[config.mk]
export PLATFORM = asap7
export DESIGN_NAME = program_loader
export DESIGN_NICKNAME = d
export VERILOG_FILES = /design/src/rtl/program_loader.sv
export SDC_FILE = /design/constraint.sdc
export NUM_CORES = 1
export LEC_CHECK = 0
export BUFFER_PORTS_ARGS = -buffer_cell BUFx2_ASAP7_75t_R
export CAP_MARGIN = 10
export CORE_UTILIZATION = 55
export CORNER = BC
export CTS_CLUSTER_DIAMETER = 15
export CTS_CLUSTER_SIZE = 24
export DETAILED_ROUTE_END_ITERATION = 10
export PLACE_DENSITY = 0.77
export SLEW_MARGIN = 20
export SYNTH_ARGS = -nofsm -noshare
export SYNTH_HDL_FRONTEND = slang
export SYNTH_SLANG_ARGS = --single-unit
[constraint.sdc]
# times in ps, capacitances in fF
create_clock -name clk -period 530 [get_ports clk]
set_clock_uncertainty 5 [all_clocks]
set_input_delay 106 -clock clk [delete_from_list [all_inputs] [get_ports clk]]
set_output_delay 106 -clock clk [all_outputs]
set_load 2 [all_outputs]
[src/rtl/program_loader.sv]
// rtl/program_loader.sv - boot byte-stream loader writing big-endian words into core RAM
// Optional trailing XOR checksum byte: define PROGRAM_LOADER_CHECKSUM_EN.
module program_loader #(
    parameter int ADDRESS_SIZE = 11,
    parameter int WORD_SIZE    = 64
) (
    input  logic                    clk,
    input  logic                    reset,
    input  logic [7:0]              inByte,
    input  logic                    inByteValid,
    output logic                    inByteReady,
    input  logic                    restart,
    output logic [ADDRESS_SIZE-1:0] memAddress,
    output logic [WORD_SIZE-1:0]    memDataIn,
    output logic                    memWrite,
    output logic                    cpuRun,
    output logic                    busy,
    output logic                    loadError
);

    localparam int             BYTES     = WORD_SIZE / 8;
    localparam int             BW        = $clog2(BYTES + 1);
    localparam logic [BW-1:0]  LAST_BYTE = BW'(BYTES - 1);
    localparam logic [16:0]    MAX_WORDS = 17'(1) << ADDRESS_SIZE;

    typedef enum logic [2:0] {
        S_IDLE, S_LEN_HI, S_LEN_LO, S_DATA, S_WRITE, S_DONE, S_ERROR
`ifdef PROGRAM_LOADER_CHECKSUM_EN
        , S_CHECK
`endif
    } state_t;

`ifdef PROGRAM_LOADER_CHECKSUM_EN
    localparam state_t S_FINAL = S_CHECK;
`else
    localparam state_t S_FINAL = S_DONE;
`endif

    state_t                  state_q, state_d;
    logic [15:0]             count_q, count_d;
    logic [ADDRESS_SIZE:0]   idx_q, idx_d;
    logic [BW-1:0]           byte_cnt_q, byte_cnt_d;
    logic [WORD_SIZE-1:0]    word_q, word_d;
    logic [ADDRESS_SIZE-1:0] addr_q, addr_d;
    logic [WORD_SIZE-1:0]    data_q, data_d;
    logic [7:0]              xor_q, xor_d;
    logic                    accept;
    logic [16:0]             len;

    always_ff @(posedge clk or posedge reset) begin
        if (reset) begin
            state_q    <= S_IDLE;
            count_q    <= '0;
            idx_q      <= '0;
            byte_cnt_q <= '0;
            word_q     <= '0;
            addr_q     <= '0;
            data_q     <= '0;
            xor_q      <= '0;
        end else begin
            state_q    <= state_d;
            count_q    <= count_d;
            idx_q      <= idx_d;
            byte_cnt_q <= byte_cnt_d;
            word_q     <= word_d;
            addr_q     <= addr_d;
            data_q     <= data_d;
            xor_q      <= xor_d;
        end
    end

    // Ready is decoded from the state register only, never from valid.
    assign inByteReady = (state_q == S_LEN_HI) || (state_q == S_LEN_LO) || (state_q == S_DATA)
`ifdef PROGRAM_LOADER_CHECKSUM_EN
                         || (state_q == S_CHECK)
`endif
                         ;
    assign accept     = inByteValid && inByteReady;
    assign memWrite   = (state_q == S_WRITE);
    assign cpuRun     = (state_q == S_DONE);
    assign loadError  = (state_q == S_ERROR);
    assign busy       = (state_q != S_IDLE) && (state_q != S_DONE) && (state_q != S_ERROR);
    assign memAddress = addr_q;
    assign memDataIn  = data_q;
    assign len        = {1'b0, count_q[15:8], inByte};

    always_comb begin
        state_d    = state_q;
        count_d    = count_q;
        idx_d      = idx_q;
        byte_cnt_d = byte_cnt_q;
        word_d     = word_q;
        addr_d     = addr_q;
        data_d     = data_q;
        xor_d      = xor_q;
        case (state_q)
            S_IDLE: state_d = S_LEN_HI;
            S_LEN_HI: if (accept) begin
                count_d[15:8] = inByte;
                state_d       = S_LEN_LO;
            end
            S_LEN_LO: if (accept) begin
                count_d = len[15:0];
                if (len == 17'd0)           state_d = S_FINAL;
                else if (len > MAX_WORDS)   state_d = S_ERROR;
                else                        state_d = S_DATA;
            end
            S_DATA: if (accept) begin
                word_d = {word_q[WORD_SIZE-9:0], inByte};
                xor_d  = xor_q ^ inByte;
                if (byte_cnt_q == LAST_BYTE) begin
                    byte_cnt_d = '0;
                    addr_d     = idx_q[ADDRESS_SIZE-1:0];
                    data_d     = word_d;
                    state_d    = S_WRITE;
                end else begin
                    byte_cnt_d = byte_cnt_q + 1'b1;
                end
            end
            S_WRITE: begin
                idx_d = idx_q + 1'b1;
                // Wide compare so N = 2^ADDRESS_SIZE terminates without wrapping.
                if (32'(idx_q) + 32'd1 == 32'(count_q)) state_d = S_FINAL;
                else                                    state_d = S_DATA;
            end
`ifdef PROGRAM_LOADER_CHECKSUM_EN
            S_CHECK: if (accept) begin
                state_d = (inByte == xor_q) ? S_DONE : S_ERROR;
            end
`endif
            S_DONE, S_ERROR: if (restart) begin
                state_d    = S_IDLE;
                count_d    = '0;
                idx_d      = '0;
                byte_cnt_d = '0;
                xor_d      = '0;
            end
            default: state_d = S_IDLE;
        endcase
    end

endmodule

==> flow_metrics.env, run 1 <==
export IMPL_cts_num_sinks=166
export IMPL_total_power_w=0.00181
export IMPL_track_usage=0.0954
export IMPL_run_status="finished clean"
export IMPL_cts_tree="built"
export IMPL_place_gp_congestion=0.554
export IMPL_worst_max_slew_margin_expressed_relative_to_the_limit=0.209
export IMPL_start_util=0.560
export IMPL_worstHoldPathType="reg -> reg"
export IMPL_timing_final_setup_violations=0
export IMPL_layout_min_cycle_time_ps=389
export IMPL_critical_path_top_delay_family="simple AND/OR/NAND/NOR gates"
export IMPL_number_of_input_and_output_port_buffers_inserted=91
export IMPL_critical_path_arrival_ps=440
export IMPL_timing_final_hold_violations=0
export IMPL_timing_worst_slew_pin_value_ps=253
export IMPL_cp_buffers_inverters=2
export IMPL_crit_path_largest_cell_delay_ps=126
export IMPL_worstSetupStartpoint="state_q[1]"
export IMPL_cts_clk_slew_worst_paths_ps=14
export IMPL_final_seq_area_um2=62.9
export IMPL_worst_ir_drop_vdd_v=0.00407
export IMPL_num_nets_final=1005
export IMPL_multiInputGateArea_um2=44.5
export IMPL_setup_total_negative_slack_ps=0
export IMPL_post_cts_repair_setup_buffers=0
export IMPL_pwr_density_cell_mw_per_mm2=13300
export IMPL_clock_latency_ps=64
export IMPL_drive_above_1_share=0.241
export IMPL_dr_total_vias=7587
export IMPL_place_detailed_hpwl_mm=1.44
export IMPL_critical_path_max_fanout=56
export IMPL_synthesis_area_um2=117
export IMPL_end_kind="flip-flop"
export IMPL_crit_path_cell_trace="INVx1, AND2x2, AND3x2, NAND2x2, BUFx3, AOI21x1"
export IMPL_r2r_end="memDataIn[60]"
export IMPL_cp_slowest_cell="NAND2x2"
export IMPL_antenna_violating_nets_post_route=0
export IMPL_first_iter_violations=267
export IMPL_cts_path_max_buffers=2
export IMPL_r2r_cells=6
export IMPL_first_global_vias=6784
export IMPL_r2r_setup_slack_ps=141
export IMPL_timing_critical_path_to="memDataIn[60]"
export IMPL_p_clk_frac=0.248
export IMPL_h_tree_depth=4
export IMPL_cp_start_kind="flip-flop"
export IMPL_detailedRoute_firstPassIterationCount=4
export IMPL_postCtsResizedCells=0
export IMPL_sw_frac_of_total=0.347
export IMPL_routed_wirelength_mm=2.12
export IMPL_design_die_area_um2=274
export IMPL_gr_total_overflow=0
export IMPL_insertedDiodeCount=0
export IMPL_design_portCount=92
export IMPL_syn_mean_instance_area_um2=0.152
export IMPL_cellInternalPower_w=0.00118
export IMPL_first_pass_grt_wire_length_mm=3.47
export IMPL_cts_hold_buf=0
export IMPL_wl_m4_um=211
export IMPL_fmax_ghz=2.57
export IMPL_dr_wl_m3_mm=1.03
export IMPL_post_route_util=0.653
export IMPL_die_height_um=16.6
export IMPL_route_detailed_vias_per_inst=6.82
export IMPL_synth_seq_cells=166
export IMPL_synthesis_yosys_warnings=1
export IMPL_pwr_share_seq=0.433
export IMPL_ys_seq_area_frac=0.540
export IMPL_grt_max_degree=85
export IMPL_timing_worst_setup_path_type="reg -> reg"
export IMPL_p_sw_w=0.000627
export IMPL_placementRows=53
export IMPL_drv_max_cap_violation_count=0
export IMPL_detailed_route_wire_length_per_cell_um=1.91
export IMPL_static_leakage_power_nw=76.4
export IMPL_critical_path_required_ps=581
export IMPL_syn_inst=766
export IMPL_share_of_total_power_in_combinational_logic=0.319
export IMPL_fill_cells=1123
export IMPL_remaining_drc_errors=0
export IMPL_critical_path_cell_count=6
export IMPL_die_w_um=16.6
export IMPL_fin_worst_hold_slack_ps=33.7
export IMPL_synthToLayoutAreaGrowth_pct=16.6
export IMPL_timing_final_crit_share=0.734
export IMPL_timing_rr_start="state_q[1]"
export IMPL_number_of_distinct_library_cells_after_synthesis=33
export IMPL_cts_root_buffer_cell="BUFx4"
export IMPL_timing_max_transition_violations_final=0
export IMPL_cts_buffers=17
export IMPL_wirelength_m2_um=835
export IMPL_grt_setup_unrepaired="no"
export IMPL_core_area_um2=208
## state kept, by name (all words and copies together) (netlist names)
| register | flops |
|---|---|
| byte_cnt_q | 4 |
| count_q | 16 |
| idx_q | 12 |
| memAddress | 11 |
| memDataIn | 64 |
| state_q | 3 |
| word_q | 56 |
## cells in the final DEF (no fill, tap or decap), types with 2 or more instances in the layout
| cell | instances |
|---|---|
| OR5x1 | 2 |
| AO22x1 | 2 |
| NOR2x1 | 3 |
| BUFx8 | 3 |
| OAI21x1 | 8 |
| BUFx2 | 91 |
| OR4x1 | 5 |
| BUFx10 | 16 |
| AND3x1 | 91 |
| NOR3x1 | 3 |
| NAND2x1 | 17 |
| AOI22x1 | 2 |
| XNOR2x1 | 3 |
| BUFx3 | 5 |
| OAI22x1 | 2 |
| AO21x1 | 50 |
| OA211x2 | 2 |
| XOR2x2 | 2 |
| AOI211x1 | 2 |
| OR3x1 | 10 |
| AND2x2 | 54 |
| OR3x2 | 4 |
| AND4x1 | 7 |
| INVx1 | 110 |
| INVx3 | 2 |
| TIEHIx1 | 166 |
| INVx5 | 5 |
| DFFASRHQNx1 | 166 |
| XNOR2x2 | 12 |
| OR2x2 | 4 |
| BUFx12 | 3 |
| AO32x1 | 3 |
| OA21x2 | 31 |
| AOI21x1 | 110 |
## worst min path at each step
stage          cells past startpoint  slack, ps          to  startpoint
6_report                           1         34  word_q[53]  word_q[53]
5_1_grt                            1         35  word_q[53]  word_q[53]
4_1_cts                            1         34  word_q[53]  word_q[53]
3_5_place_dp                       1         34  word_q[53]  word_q[53]
3_3_place_gp                       1         33  word_q[53]  word_q[53]
2_1_floorplan                      1         32  word_q[55]  word_q[55]
## cell usage after synthesis
cell,count,share of area
BUFx3,2,0.0015
OA21x2,31,0.027
AND2x2,54,0.041
XOR2x2,2,0.0028
OR2x2,4,0.0030
BUFx2,47,0.029
AO21x1,50,0.038
AOI22x1,2,0.0025
AOI211x1,2,0.0030
NAND2x1,18,0.014
AND4x1,8,0.0070
INVx1,111,0.042
XNOR2x2,12,0.017
AO32x1,3,0.0030
TIEHIx1,1,0.00038
OR3x2,3,0.0026
OR3x1,11,0.0083
BUFx4,1,0.00088
AOI21x1,110,0.11
BUFx6f,4,0.0050
DFFASRHQNx1,166,0.54
NAND3x1,1,0.0014
NOR2x1,3,0.0023
AO22x1,2,0.0023
OAI22x1,2,0.0025
XNOR2x1,3,0.0045
AND5x1,1,0.0010
OR4x1,5,0.0044
OAI21x1,8,0.0080
AND3x1,92,0.069
OA211x2,2,0.0020
OR5x1,2,0.0020
NOR3x1,3,0.0041
## stage by stage
stage | setup WS, ps | instances | cell area, um2
detailed placement | 131 | 1080 | 130
global route | 128 | 1112 | 136
global placement | 135 | 1080 | 130
finish | 141 | 1112 | 136
floorplan | 107 | 931 | 124
CTS | 151 | 1112 | 136
## power by group through the flow
stage	sequential, W	combinational, W	clock [W]
6_report	0.000783	0.000578	0.000448
3_3_place_gp	0.000791	0.000570	0
5_1_grt	0.000793	0.000606	0.000464
4_1_cts	0.000783	0.000578	0.000450
2_1_floorplan	0.000766	0.000521	0
3_5_place_dp	0.000794	0.000575	0
## final cells by class
class	count	share of cell area
repair buffers	97	0.0531
tie cells	166	0.0535
flip-flops and latches	166	0.463
inverters	111	0.0360
multi-input cells	434	0.328
clock inverters	9	0.00988
well taps	106	0.0228
clock buffers	23	0.0338
## per-layer routing
layer  vias up  track usage  part of all wire
M7           -            0                 0
M3         488        0.179              0.48
M6           0            0                 0
M4          54       0.0235             0.099
M5           0       0.0249             0.022
M1        2799            -                 -
M2        4246        0.246              0.39
## cell families after synthesis
logic type	after synthesis	synth area share
flip-flops	166	0.540
AO/OA/AOI/OAI	212	0.198
buffers and inverters	165	0.0785
other	1	0.000375
XOR/XNOR	17	0.0238
AND/OR/NAND/NOR	205	0.159
## worst register-to-register path: stages (launching register included)
cell	delay, ps
DFFASRHQNx1	64
INVx1	21
AND2x2	23
AND3x2	53
NAND2x2	136
BUFx3	64
AOI21x1	17
Note: power is estimated with default switching activity, not from simulation.
==> run 2, diff against run 1 <==
--- a/config.mk
+++ b/config.mk
@@ -7,12 +7,12 @@
 export LEC_CHECK = 0
 export BUFFER_PORTS_ARGS = -buffer_cell BUFx2_ASAP7_75t_R
 export CAP_MARGIN = 10
-export CORE_UTILIZATION = 55
+export CORE_UTILIZATION = 54
 export CORNER = BC
 export CTS_CLUSTER_DIAMETER = 15
 export CTS_CLUSTER_SIZE = 24
 export DETAILED_ROUTE_END_ITERATION = 10
-export PLACE_DENSITY = 0.77
+export PLACE_DENSITY = 0.79
 export SLEW_MARGIN = 20
 export SYNTH_ARGS = -nofsm -noshare
 export SYNTH_HDL_FRONTEND = slang
==> constraint.sdc (replaced) <==
# times in ps, capacitances in fF
create_clock -name clk -period 330 [get_ports clk]
set_clock_uncertainty 5 [all_clocks]
set_input_delay 66 -clock clk [delete_from_list [all_inputs] [get_ports clk]]
set_output_delay 66 -clock clk [all_outputs]
set_load 2 [all_outputs]
==> run 2 against run 1 <==
Effect of this change: critical path depth decreased by 2; sequential cell count unchanged; critical endpoint is now memWrite; routed wire length increased by 2.5%; worst hold slack got worse by 18 ps; clock power increased by 48%; combinational power increased by 62%; register-to-register slack got worse by 88 ps; setup slack got worse by 120 ps; global-route usage increased by 0.084 points.
==> flow_metrics.env, run 2 (synthesis gave the netlist of run 1 again) <==
export IMPL_timing_max_transition_violations_final=0
export IMPL_dr_total_vias=7642
export IMPL_run_status="finished clean"
export IMPL_first_pass_grt_wire_length_mm=3.51
export IMPL_cts_tree="built"
export IMPL_layout_common_cells="DFFASRHQNx1, TIEHIx1, AOI21x1, INVx1, BUFx2"
export IMPL_num_nets_final=1011
export IMPL_drv_max_cap_violation_count=0
export IMPL_timing_final_hold_violations=0
export IMPL_clock_latency_ps=63
export IMPL_h_tree_depth=4
export IMPL_final_cell_area_um2=136
export IMPL_grt_use_m2=0.239
export IMPL_timing_worst_setup_path_type="reg -> out"
export IMPL_grt_use_m4=0.0271
export IMPL_post_dp_cell_area_um2=131
export IMPL_layout_min_cycle_time_ps=308
export IMPL_drive_above_1_share=0.246
export IMPL_critical_path_required_ps=259
export IMPL_core_area_um2=213
export IMPL_fmax_ghz=3.24
export IMPL_start_util=0.546
export IMPL_cp_slowest_cell="DFFASRHQNx1"
export IMPL_post_route_util=0.637
export IMPL_largest_register_ffs=64
export IMPL_die_w_um=16.7
export IMPL_number_of_input_and_output_port_buffers_inserted=91
export IMPL_worst_max_slew_margin_expressed_relative_to_the_limit=0.364
export IMPL_cts_root_buffer_cell="BUFx4"
export IMPL_setup_total_negative_slack_ps=0
export IMPL_total_power_w=0.00286
export IMPL_grt_max_degree=63
export IMPL_worstHoldPathType="in -> async"
export IMPL_r2r_setup_slack_ps=53
export IMPL_design_portCount=92
export IMPL_detailed_route_wire_length_per_cell_um=1.94
export IMPL_design_die_area_um2=278
export IMPL_cts_clk_slew_worst_paths_ps=12
export IMPL_track_usage=0.0962
export IMPL_cp_start_kind="flip-flop"
export IMPL_timing_worst_slew_pin_value_ps=203
export IMPL_die_height_um=16.7
export IMPL_insertedDiodeCount=0
export IMPL_crit_path_cell_trace="NAND2x1, OR2x2, INVx2, BUFx2"
export IMPL_place_gp_congestion=0.576
export IMPL_detailedRoute_firstPassIterationCount=4
export IMPL_gr_total_overflow=0
export IMPL_cts_num_sinks=166
export IMPL_routed_wirelength_mm=2.17
export IMPL_static_leakage_power_nw=77.1
export IMPL_first_global_vias=6810
export IMPL_grt_setup_unrepaired="no"
export IMPL_globalRoute_busiestLayer="M2"
export IMPL_cts_hold_buf=0
export IMPL_synthToLayoutAreaGrowth_pct=16.6
export IMPL_timing_final_setup_violations=0
export IMPL_grt_m3_usage=0.186
export IMPL_crit_path_largest_cell_delay_ps=67
export IMPL_route_detailed_vias_per_inst=6.82
export IMPL_remaining_drc_errors=0
export IMPL_timing_final_crit_share=0.934
export IMPL_place_detailed_hpwl_mm=1.54
export IMPL_placementRows=54
export IMPL_cts_path_max_buffers=2
export IMPL_end_kind="primary output"
export IMPL_first_iter_violations=220
export IMPL_cts_buffers=17
export IMPL_worst_ir_drop_vdd_v=0.00673
export IMPL_critical_path_arrival_ps=237
export IMPL_critical_path_max_fanout=14
export IMPL_antenna_violating_nets_post_route=0
export IMPL_pwr_density_cell_mw_per_mm2=21100
[run 2: changes by cell type in the layout (fill, tap and decap cells not counted), sizes merged]
cell	before	now
BUF	120	126
CKINVDC	2	0
INV	118	120
[run 2: layout make-up]
class	instances	area, um2
multi-input cells	434	44.5
flip-flops and latches	166	62.9
clock buffers	23	4.23
inverters	111	4.90
fillers	1119	77.5
clock inverters	9	0.787
well taps	108	3.15
tie cells	166	7.26
repair buffers	103	8.09
[run 2: repair_timing]
item / in CTS / in global routing
setup endpoints to repair: 0 / 1
resized for setup: 0 / 1
setup buffers: 0 / 0
[run 2: metal layers]
layer  share of wire  wire [um]
M6                 0          0
M4              0.10        222
M5             0.019         42
M2              0.38        827
M3              0.50       1080
M7                 0          0
[run 2: power by group]
part | total (W) | switching (W) | internal, W
registers | 0.00126 | 0.000221 | 0.00104
logic | 0.000936 | 0.000484 | 0.000452
clock network | 0.000663 | 0.000295 | 0.000368
[run 2: worst paths after layout]
path | from | end | cells after the start
max in group asynchronous | reset | word_q[25] | 3
worst min-delay path | reset | memAddress[7] | 2
worst min register to register | word_q[54] | word_q[54] | 1
worst max-delay path | state_q[0] | memWrite | 4
min in group clk | inByte[4] | memDataIn[4] | 2
worst max register to register | state_q[1] | memAddress[9] | 6
[run 2: stage by stage]
step | hold slack, ps | cells | worst slack [ps]
finish | 15.9 | 1120 | 21.6
floorplan | 32.2 | 931 | 81.6
global route | 14.5 | 1120 | 13.4
global placement | 33.4 | 1088 | 60.7
CTS | 15.4 | 1120 | 6.05
detailed placement | 34.0 | 1088 | 57.7
[run 2: worst max-delay path: cells and delay by family (launching register included)]
kind / cells / cell delay [ps]
DFF: 1 / 67
and+or+nand+nor: 2 / 53
buffers and inverters: 2 / 50
==> run 3, diff against run 2 <==
--- a/config.mk
+++ b/config.mk
@@ -5,6 +5,7 @@
 export SDC_FILE = /design/constraint.sdc
 export NUM_CORES = 1
 export LEC_CHECK = 0
+export ABC_AREA = 1
 export BUFFER_PORTS_ARGS = -buffer_cell BUFx2_ASAP7_75t_R
 export CAP_MARGIN = 10
 export CORE_UTILIZATION = 54
@@ -12,7 +13,7 @@
 export CTS_CLUSTER_DIAMETER = 15
 export CTS_CLUSTER_SIZE = 24
 export DETAILED_ROUTE_END_ITERATION = 10
-export PLACE_DENSITY = 0.79
+export PLACE_DENSITY = 0.78
 export SLEW_MARGIN = 20
 export SYNTH_ARGS = -nofsm -noshare
 export SYNTH_HDL_FRONTEND = slang
==> run 3 against run 2 <==
Effect of this change: final area grew 2.6%; area after synthesis grew 1.3%; routed wire length shrank 5.1%; clock power grew 3.3%; maximum frequency shrank 2.2%; combinational power grew 47%; setup slack lost 6.9 ps.
==> flow_metrics.env, run 3 <==
export IMPL_h_tree_depth=4
export IMPL_fill_cells=1092
export IMPL_remaining_drc_errors=0
export IMPL_cts_clk_slew_worst_paths_ps=14
export IMPL_cp_buffers_inverters=3
export IMPL_cp_start_kind="flip-flop"
export IMPL_clock_latency_ps=64
export IMPL_dr_total_vias=7400
export IMPL_synth_seq_cells=166
export IMPL_placementRows=54
export IMPL_gr_total_overflow=0
export IMPL_worst_ir_drop_vdd_v=0.00794
export IMPL_synth_top_area_cell="DFFASRHQNx1"
export IMPL_timing_rr_start="state_q[2]"
export IMPL_cts_num_sinks=166
export IMPL_cts_tree="built"
export IMPL_crit_path_cell_trace="INVx1, AND3x2, NOR2x2, INVx2, AOI21x1, BUFx2"
export IMPL_first_global_vias=6702
export IMPL_number_of_distinct_library_cells_after_synthesis=29
export IMPL_post_synth_top_count_cell="DFFASRHQNx1"
export IMPL_end_kind="primary output"
export IMPL_setup_total_negative_slack_ps=0
export IMPL_layout_min_cycle_time_ps=315
export IMPL_pwr_density_cell_mw_per_mm2=25300
export IMPL_run_status="finished clean"
export IMPL_synth_common_cells="DFFASRHQNx1, INVx1, NAND2x1"
export IMPL_cts_buffers=17
export IMPL_post_cts_repair_setup_buffers=0
export IMPL_cts_path_max_buffers=2
export IMPL_timing_final_hold_violations=0
export IMPL_crit_path_largest_cell_delay_ps=61
export IMPL_drv_max_cap_violation_count=0
export IMPL_grt_setup_unrepaired="no"
export IMPL_routed_wirelength_mm=2.06
export IMPL_synthToLayoutAreaGrowth_pct=18.1
export IMPL_postCtsResizedCells=0
export IMPL_timing_worst_setup_path_type="reg -> out"
export IMPL_critical_path_required_ps=259
export IMPL_synthesis_area_um2=118
export IMPL_static_leakage_power_nw=68.7
export IMPL_detailed_route_wire_length_per_cell_um=1.78
export IMPL_asyncSetResetFlopFracSynth=1.00
export IMPL_dominantRegCellSynth="DFFASRHQNx1"
export IMPL_die_w_um=16.8
export IMPL_place_gp_congestion=0.543
export IMPL_track_usage=0.0918
export IMPL_syn_mean_instance_area_um2=0.149
export IMPL_final_seq_area_um2=62.9
export IMPL_antenna_violating_nets_post_route=0
export IMPL_r2r_cells=8
export IMPL_timing_max_transition_violations_final=0
export IMPL_worst_max_slew_margin_expressed_relative_to_the_limit=0.475
export IMPL_grt_max_degree=59
export IMPL_multiInputGateArea_um2=45.8
export IMPL_synth_area_leaders="DFFASRHQNx1, NAND2x1, AO21x1"
export IMPL_timing_final_setup_violations=0
export IMPL_netlist_area_leader_share=0.533
export IMPL_start_util=0.549
export IMPL_route_detailed_vias_per_inst=6.39
export IMPL_synthesis_yosys_warnings=1
export IMPL_design_portCount=92
export IMPL_r2r_setup_slack_ps=55
export IMPL_number_of_input_and_output_port_buffers_inserted=91
export IMPL_worstHoldPathType="in -> async"
export IMPL_syn_inst=792
export IMPL_insertedDiodeCount=0
export IMPL_critical_path_max_fanout=12
export IMPL_core_area_um2=215
export IMPL_ys_seq_area_frac=0.533
export IMPL_first_pass_grt_wire_length_mm=3.35
export IMPL_place_detailed_hpwl_mm=1.52
export IMPL_drive_above_1_share=0.257
export IMPL_crit_path_setup_slack_layout_ps=14.7
export IMPL_r2r_end="memDataIn[39]"
export IMPL_critical_path_arrival_ps=244
export IMPL_num_nets_final=1049
export IMPL_layout_common_cells="DFFASRHQNx1, TIEHIx1, INVx1, BUFx2, NAND2x1"
export IMPL_cts_root_buffer_cell="BUFx4"
export IMPL_place_ws_ps=65.9
export IMPL_critical_path_top_delay_family="flip-flops"
export IMPL_detailedRoute_firstPassIterationCount=3
export IMPL_timing_worst_slew_pin_value_ps=168
export IMPL_first_iter_violations=200
export IMPL_design_die_area_um2=282
export IMPL_cp_slowest_cell="DFFASRHQNx1"
export IMPL_fmax_ghz=3.17
export IMPL_cts_hold_buf=0
export IMPL_largest_register_ffs=64
export IMPL_timing_final_crit_share=0.955
export IMPL_die_height_um=16.8
## run 3: power breakdown
group / leakage (nW) / internal [W] / switching [W]
combinational: 44.7 / 0.000651 / 0.000728
sequential: 19.3 / 0.00119 / 0.000271
clock: 4.74 / 0.000360 / 0.000325
## run 3: cells by family (layout without fill, tap and decap cells)
kind of cell              after synthesis  after routing  synth area share
other                                   1            166          0.000371
and+or+nand+nor                       244            244             0.200
buffers and inverters                 172            265            0.0783
AOI/OAI and AO/OA                     197            197             0.171
DFF                                   166            166             0.533
xor gates and xnor gates               12             12            0.0167
## run 3: layer usage
| layer | up-vias | GRT usage | wire [um] |
|---|---|---|---|
| M3 | 440 | 0.179 | 1020 |
| M1 | 2809 | - | - |
| M6 | 0 | 0 | 0 |
| M4 | 57 | 0.0289 | 232 |
| M5 | 0 | 0.0256 | 49 |
| M2 | 4094 | 0.221 | 757 |
| M7 | - | 0 | 0 |
## run 3: worst max-delay path by stage
stage                from             to  slack [ps]  cells after the start
4_1_cts        state_q[0]           busy          13                      6
2_1_floorplan       reset  byte_cnt_q[0]         108                      1
3_5_place_dp   state_q[2]  byte_cnt_q[2]          66                      9
6_report       state_q[0]           busy          15                      6
5_1_grt        state_q[0]           busy           4                      6
3_3_place_gp   state_q[2]  byte_cnt_q[2]          67                      9
## run 3: final cells by class
cell class,count,area share
inverter,132,0.0427
tap,108,0.0226
timing repair buffer,101,0.0581
sequential,166,0.452
tie,166,0.0521
clock buffer,20,0.0280
clock inverter,12,0.0164
multi-input combinational,453,0.329
## run 3: metrics by stage
step / hold WS [ps] / cell area [um2] / total power, W / std cells / utilization
after floorplan: 34.5 / 125 / 0.00258 / 957 / -
after CTS: 14.2 / 139 / 0.00354 / 1158 / 0.648
final: 12.5 / 139 / 0.00352 / 1158 / 0.648
after global placement: 36.4 / 133 / 0.00284 / 1126 / 0.620
after global routing: 10.9 / 139 / 0.00364 / 1158 / 0.648
after detailed placement: 37.2 / 133 / 0.00286 / 1126 / 0.620
